## src/rtl/pico_pkg.sv

```systemverilog
// Shared definitions for the pico core host side: data width, host FSM states
// and a small elaboration-time helper.
package pico_pkg;

  localparam int pico_N = 8;

  typedef enum logic [1:0] {
    ST_IDLE = 2'd0,
    ST_INT  = 2'd1,
    ST_HOLD = 2'd2,
    ST_DONE = 2'd3
  } host_state_e;

  function automatic int max2(input int a, input int b);
    return (a > b) ? a : b;
  endfunction

endpackage

```

## src/rtl/byte_fifo.sv

```systemverilog
// Synchronous byte FIFO with first-word-through head output; DEPTH must be a
// power of two so the pointers wrap on their own.
module byte_fifo #(
  parameter int N     = 8,
  parameter int DEPTH = 4
) (
  input  logic                     clk_i,
  input  logic                     n_rst_i,
  input  logic                     push_i,
  input  logic                     pop_i,
  input  logic [N-1:0]             data_i,
  output logic [N-1:0]             data_o,
  output logic                     full_o,
  output logic                     empty_o,
  output logic [$clog2(DEPTH):0]   level_o
);

  localparam int AW = $clog2(DEPTH);

  logic [N-1:0]  r_mem [DEPTH];
  logic [AW-1:0] r_wrPtr;
  logic [AW-1:0] r_rdPtr;
  logic [AW:0]   r_level;
  logic          w_push;
  logic          w_pop;

  assign full_o  = (r_level == (AW+1)'(DEPTH));
  assign empty_o = (r_level == '0);
  assign level_o = r_level;
  assign data_o  = r_mem[r_rdPtr];

  // Guard both sides so a misbehaving caller can never corrupt the occupancy
  assign w_push = push_i & ~full_o;
  assign w_pop  = pop_i & ~empty_o;

  always_ff @(posedge clk_i) begin
    if (w_push) begin
      r_mem[r_wrPtr] <= data_i;
    end
  end

  always_ff @(posedge clk_i or negedge n_rst_i) begin
    if (!n_rst_i) begin
      r_wrPtr <= '0;
      r_rdPtr <= '0;
      r_level <= '0;
    end else begin
      if (w_push) begin
        r_wrPtr <= r_wrPtr + AW'(1);
      end
      if (w_pop) begin
        r_rdPtr <= r_rdPtr + AW'(1);
      end
      case ({w_push, w_pop})
        2'b10:   r_level <= r_level + (AW+1)'(1);
        2'b01:   r_level <= r_level - (AW+1)'(1);
        default: r_level <= r_level;
      endcase
    end
  end

endmodule

```

## src/rtl/core_host.sv

```systemverilog
// Host-side driver for the pico core: queues upstream bytes, hands each to the
// core with an interrupt pulse, and latches the core's result when it halts.
module core_host
  import pico_pkg::*;
#(
  parameter int N        = pico_N,
  parameter int DEPTH    = 4,
  parameter int INT_HIGH = 2,
  parameter int HOLD     = 8
) (
  input  logic                   clk_i,
  input  logic                   n_rst_i,
  input  logic [N-1:0]           s_data_i,
  input  logic                   s_valid_i,
  output logic                   s_ready_o,
  output logic [N-1:0]           ext_data_o,
  output logic                   ext_int_o,
  input  logic                   halt_i,
  input  logic [N-1:0]           result_i,
  output logic [N-1:0]           result_o,
  output logic                   done_o,
  output logic                   busy_o,
  output logic [$clog2(DEPTH):0] level_o
);

  localparam int CW = $clog2(max2(INT_HIGH, HOLD)) + 1;

  host_state_e   r_state;
  logic [CW-1:0] r_cnt;
  logic [N-1:0]  r_extData;
  logic          r_extInt;
  logic [N-1:0]  r_result;
  logic          r_done;

  logic          w_push;
  logic          w_pop;
  logic          w_full;
  logic          w_empty;
  logic [N-1:0]  w_fifoData;

  assign s_ready_o = ~w_full & ~r_done;
  assign w_push    = s_valid_i & s_ready_o;
  // A halt in the same cycle as a pending byte wins: the byte stays queued
  assign w_pop     = (r_state == ST_IDLE) & ~w_empty & ~halt_i;

  byte_fifo #(
    .N     (N),
    .DEPTH (DEPTH)
  ) u_fifo (
    .clk_i   (clk_i),
    .n_rst_i (n_rst_i),
    .push_i  (w_push),
    .pop_i   (w_pop),
    .data_i  (s_data_i),
    .data_o  (w_fifoData),
    .full_o  (w_full),
    .empty_o (w_empty),
    .level_o (level_o)
  );

  always_ff @(posedge clk_i or negedge n_rst_i) begin
    if (!n_rst_i) begin
      r_state   <= ST_IDLE;
      r_cnt     <= '0;
      r_extData <= '0;
      r_extInt  <= 1'b0;
      r_result  <= '0;
      r_done    <= 1'b0;
    end else if (halt_i && (r_state != ST_DONE)) begin
      r_state  <= ST_DONE;
      r_result <= result_i;
      r_done   <= 1'b1;
      r_extInt <= 1'b0;
    end else begin
      case (r_state)
        ST_IDLE: begin
          if (!w_empty) begin
            r_extData <= w_fifoData;
            r_extInt  <= 1'b1;
            r_cnt     <= CW'(INT_HIGH - 1);
            r_state   <= ST_INT;
          end
        end
        ST_INT: begin
          if (r_cnt == '0) begin
            r_extInt <= 1'b0;
            r_cnt    <= CW'(HOLD - 1);
            r_state  <= ST_HOLD;
          end else begin
            r_cnt <= r_cnt - CW'(1);
          end
        end
        ST_HOLD: begin
          if (r_cnt == '0) begin
            r_state <= ST_IDLE;
          end else begin
            r_cnt <= r_cnt - CW'(1);
          end
        end
        default: begin
          r_state <= ST_DONE;
        end
      endcase
    end
  end

  assign ext_data_o = r_extData;
  assign ext_int_o  = r_extInt;
  assign result_o   = r_result;
  assign done_o     = r_done;
  assign busy_o     = (r_state == ST_INT) || (r_state == ST_HOLD);

endmodule

```

## config.mk

```make
export PLATFORM = ihp-sg13g2
export DESIGN_NAME = core_host
export DESIGN_NICKNAME = d
export VERILOG_FILES = /design/src/rtl/pico_pkg.sv /design/src/rtl/byte_fifo.sv /design/src/rtl/core_host.sv
export SDC_FILE = /design/constraint.sdc
export NUM_CORES = 1
export LEC_CHECK = 0
export BUFFER_PORTS_ARGS = -buffer_cell sg13g2_buf_2
export CORE_UTILIZATION = 45
export DETAILED_ROUTE_END_ITERATION = 10
export PLACE_DENSITY = 0.64
export SYNTH_ARGS = -nofsm -noshare
export SYNTH_HDL_FRONTEND = slang
export SYNTH_SLANG_ARGS = --single-unit
```

## constraint.sdc

```tcl
create_clock -name clk_i -period 1.3 [get_ports clk_i]
set_input_delay 0.13 -clock clk_i [delete_from_list [all_inputs] [get_ports clk_i]]
set_output_delay 0.13 -clock clk_i [all_outputs]
set_load 0.1 [all_outputs]
```

==> run summary <==
Metal4 wire length: 137 um
First-pass detailed-route iteration total: 4
Post-synthesis simple-gate area fraction: 8.43%
Fill count: 587
Slowest CP cell: nand3_1
Sw Pwr: 0.00124 W
Total number of vias: 1940
Dpl hpwl: 6170 um
Root Driver: buf_4
Final-report setup violation count: 0
Sequential area share after synthesis: 59.2%
CTS tree: done
Post-Synthesis Cells: 212
Share of cells above drive strength 1: 21.4%
Hold/Removal Path Class: primary input to flip-flop
Clock buffer depth: 2
WL/cell: 24.9 um
Critical path data required time: 1.51 ns
GPL Wtd Cong: 0.471
Status: complete, but fails checks
Tmin final: 1.21 ns
Synth warnings: 1
Buf+Inv Stages, Crit Path: 0
Sequential Area: 3090 um^2
Rel. slew slack: 79.5%
Crit Path Class: flip-flop to flip-flop
Total negative setup slack: 0 ns
Via density: 5.61
Antenna violations before repair: 0
Syn-to-layout area delta: 27.4%
Clock sinks: 63
Reg clk slew, reported paths: 0.03 ns
Post-DRT Antenna Nets: 0
Mapped cell area: 5210 um^2
Core area: 11300 um^2
Tapcell Cnt: 0
Mapped Avg Cell Area: 24.6 um^2
Number of cell rows: 28
CP peak stage delay: 0.45 ns
Reg power frac: 56.9%
Library cells used by synthesis: 31
Largest net degree at the start of global routing: 17
Skew final: 0.00818 ns
Failing checks: max-fanout violations
Worst-Skew Late Latency: 0.34 ns
Hold Vio Cnt, Final: 0
Compound-Gate Fraction of Synth Area: 3.76%
Crit start category: flip-flop
Congestion Overflow GR: 0
Largest family of logic cells by synthesized area: multiplexers
Worst min-delay path startpoint: s_data_i[2]
MaxCap Viol Count: 0
Crit path capture type: flip-flop
Multi-input logic area: 1950 um^2
Pleak: 339 nW
Fmax: 827 MHz
XOR/XNOR share of the synthesized area: 1.11%
PwrDens: 948 nW/um^2
Final Power: 0.00630 W
Die extent in x: 143 um
Core Util, Final: 58.6%
Top Layer Used: Metal4
Metal2 wire length: 4730 um
Logic gate share of total power: 17.7%
First-pass GRT wire length: 13700 um
Reg2reg start: done_o
DRC: 0
CP Launch Point: done_o
Clock power share: 25.5%
Mux cell area share after synthesis: 23.8%
Actual slew at the worst max-slew pin: 0.513 ns
Die Span Y: 143 um
Number of buffers inserted during clock tree synthesis: 17
Die area: 20300 um^2
WL final: 8620 um
Switching share of power: 19.7%
Final period util: 93.0%
Number of global-route vias before repair: 2051
Pins over their fanout limit: 1
Crit path max-delay family: simple AND/OR/NAND/NOR gates
Total GRT Usage: 6.33%
Slew Limit Fails: 0
Metal3 WL post-DR: 3750 um
Critical path arrival: 1.42 ns
Diodes inserted: 0
CTS H-tree depth: 4
Nets: 353
Flop and latch count out of synthesis: 63
Top Ports: 43
Critical path cell sequence: nand2b_2 -> a21oi_1 -> nand3_1 -> mux2_1
Worst vdd rail ir drop: 10900 uV
Initial core utilization: 46.0%
PortBufs: 42
CP max FO: 8
Internal power: 0.00505 W
Starting DRT DRC Count: 139
==> state kept, by name, indices dropped and copies added (netlist names) <==
register and cells:
done_o 1, ext_int_o 1, u_fifo.r_rdPtr 2, ext_data_o 8
u_fifo.r_wrPtr 2, u_fifo.r_mem 32, result_o 8, r_state 2
r_cnt 4, u_fifo.level_o 3
==> per-layer routing <==
layer	global-route usage, %	vias to the layer above
Metal5	0	-
Metal3	9.98	40
Metal1	-	1046
Metal2	16.0	854
Metal4	0.0692	0
==> stage by stage <==
step	setup slack [ns]	area (um^2)	cells	hold WS, ns
after CTS	0.000550	6540	339	0.00313
after global routing	-0.00663	6640	346	0.0000594
after global placement	0.104	5870	297	0.276
after floorplan	-0.157	5460	243	0.211
final	0.0908	6640	346	0.0212
after detailed placement	0.0890	5870	297	0.278
==> power groups by stage <==
stage	clock [W]	sequential, W	combinational (W)
after floorplan	0	0.00369	0.000767
after global placement	0	0.00360	0.00106
after detailed placement	0	0.00361	0.00108
after CTS	0.00163	0.00359	0.00111
after global routing	0.00174	0.00364	0.00121
final	0.00160	0.00358	0.00111
==> what timing repair did <==
item | CTS | global route
endpoints found under the setup margin | 1 | 3
setup buffers | 0 | 2
pin swaps | 0 | 0
endpoints found under the hold margin | 11 | 7
resized for setup | 1 | 1
cloned | 0 | 0
hold buffers | 10 | 5
==> cell usage after synthesis (all sizes together) <==
cell	n	area share [%]
a21o	2	0.49
a21oi	4	0.70
a221oi	2	0.56
a22oi	3	0.62
and3	2	0.49
buf	11	2.7
dfrbpq	63	59
inv	8	0.84
mux2	51	18
mux4	8	5.8
nand2	7	0.97
nand2b	4	0.80
nand3	9	1.6
nand3b	3	0.73
nor2	9	1.3
nor2b	2	0.35
nor3	6	1.2
nor4	1	0.21
o21ai	8	1.4
or2	2	0.35
or3	1	0.24
or4	1	0.28
tiehi	1	0.14
xnor2	2	0.56
xor2	2	0.56
==> layout make-up <==
cell class / instances / share of cell area (%)
Sequential cell: 63 / 46.6
Inverter: 8 / 0.656
Timing Repair Buffer: 82 / 12.5
Clock buffer: 31 / 7.43
Clock inverter: 1 / 0.0820
Multi-Input combinational cell: 129 / 29.3
Tie cell: 32 / 3.50
==> final timing paths <==
| kind | to | slack (ns) | depth (start not counted) |
|---|---|---|---|
| setup / recovery | u_fifo.r_mem[3][4] | 0.09 | 4 |
| hold / removal | u_fifo.r_mem[3][2] | 0.02 | 2 |
| setup reg to reg | u_fifo.r_mem[3][4] | 0.09 | 4 |
| hold reg to reg | r_cnt[3] | 0.29 | 2 |
| max in group asynchronous | u_fifo.r_rdPtr[0] | 0.93 | 2 |
| min in group asynchronous | done_o | 0.04 | 1 |
==> cells by family after synthesis <==
| logic type | Yosys count |
|---|---|
| XOR/XNOR | 4 |
| multiplexers | 59 |
| buffers and inverters | 19 |
| AO/OA/AOI/OAI | 19 |
| AND/OR/NAND/NOR | 47 |
| flip-flops | 63 |
| other | 1 |
==> cells in the final DEF (no fill, tap or decap), drive strengths merged <==
cell type and n:
a221oi 2, nand2b 4, nor3 6, and3 2
mux2 51, xor2 2, nand3b 3, nand2 7
tiehi 32, xnor2 2, o21ai 8, nor4 1
nor2b 2, or2 2, nor2 9, buf 98
a21oi 4, or3 1, nand3 9, dlygate4sd3 15
inv 9, mux4 8, a21o 2, or4 1
dfrbpq 63, a22oi 3
Power figures use the tool's default switching activity.
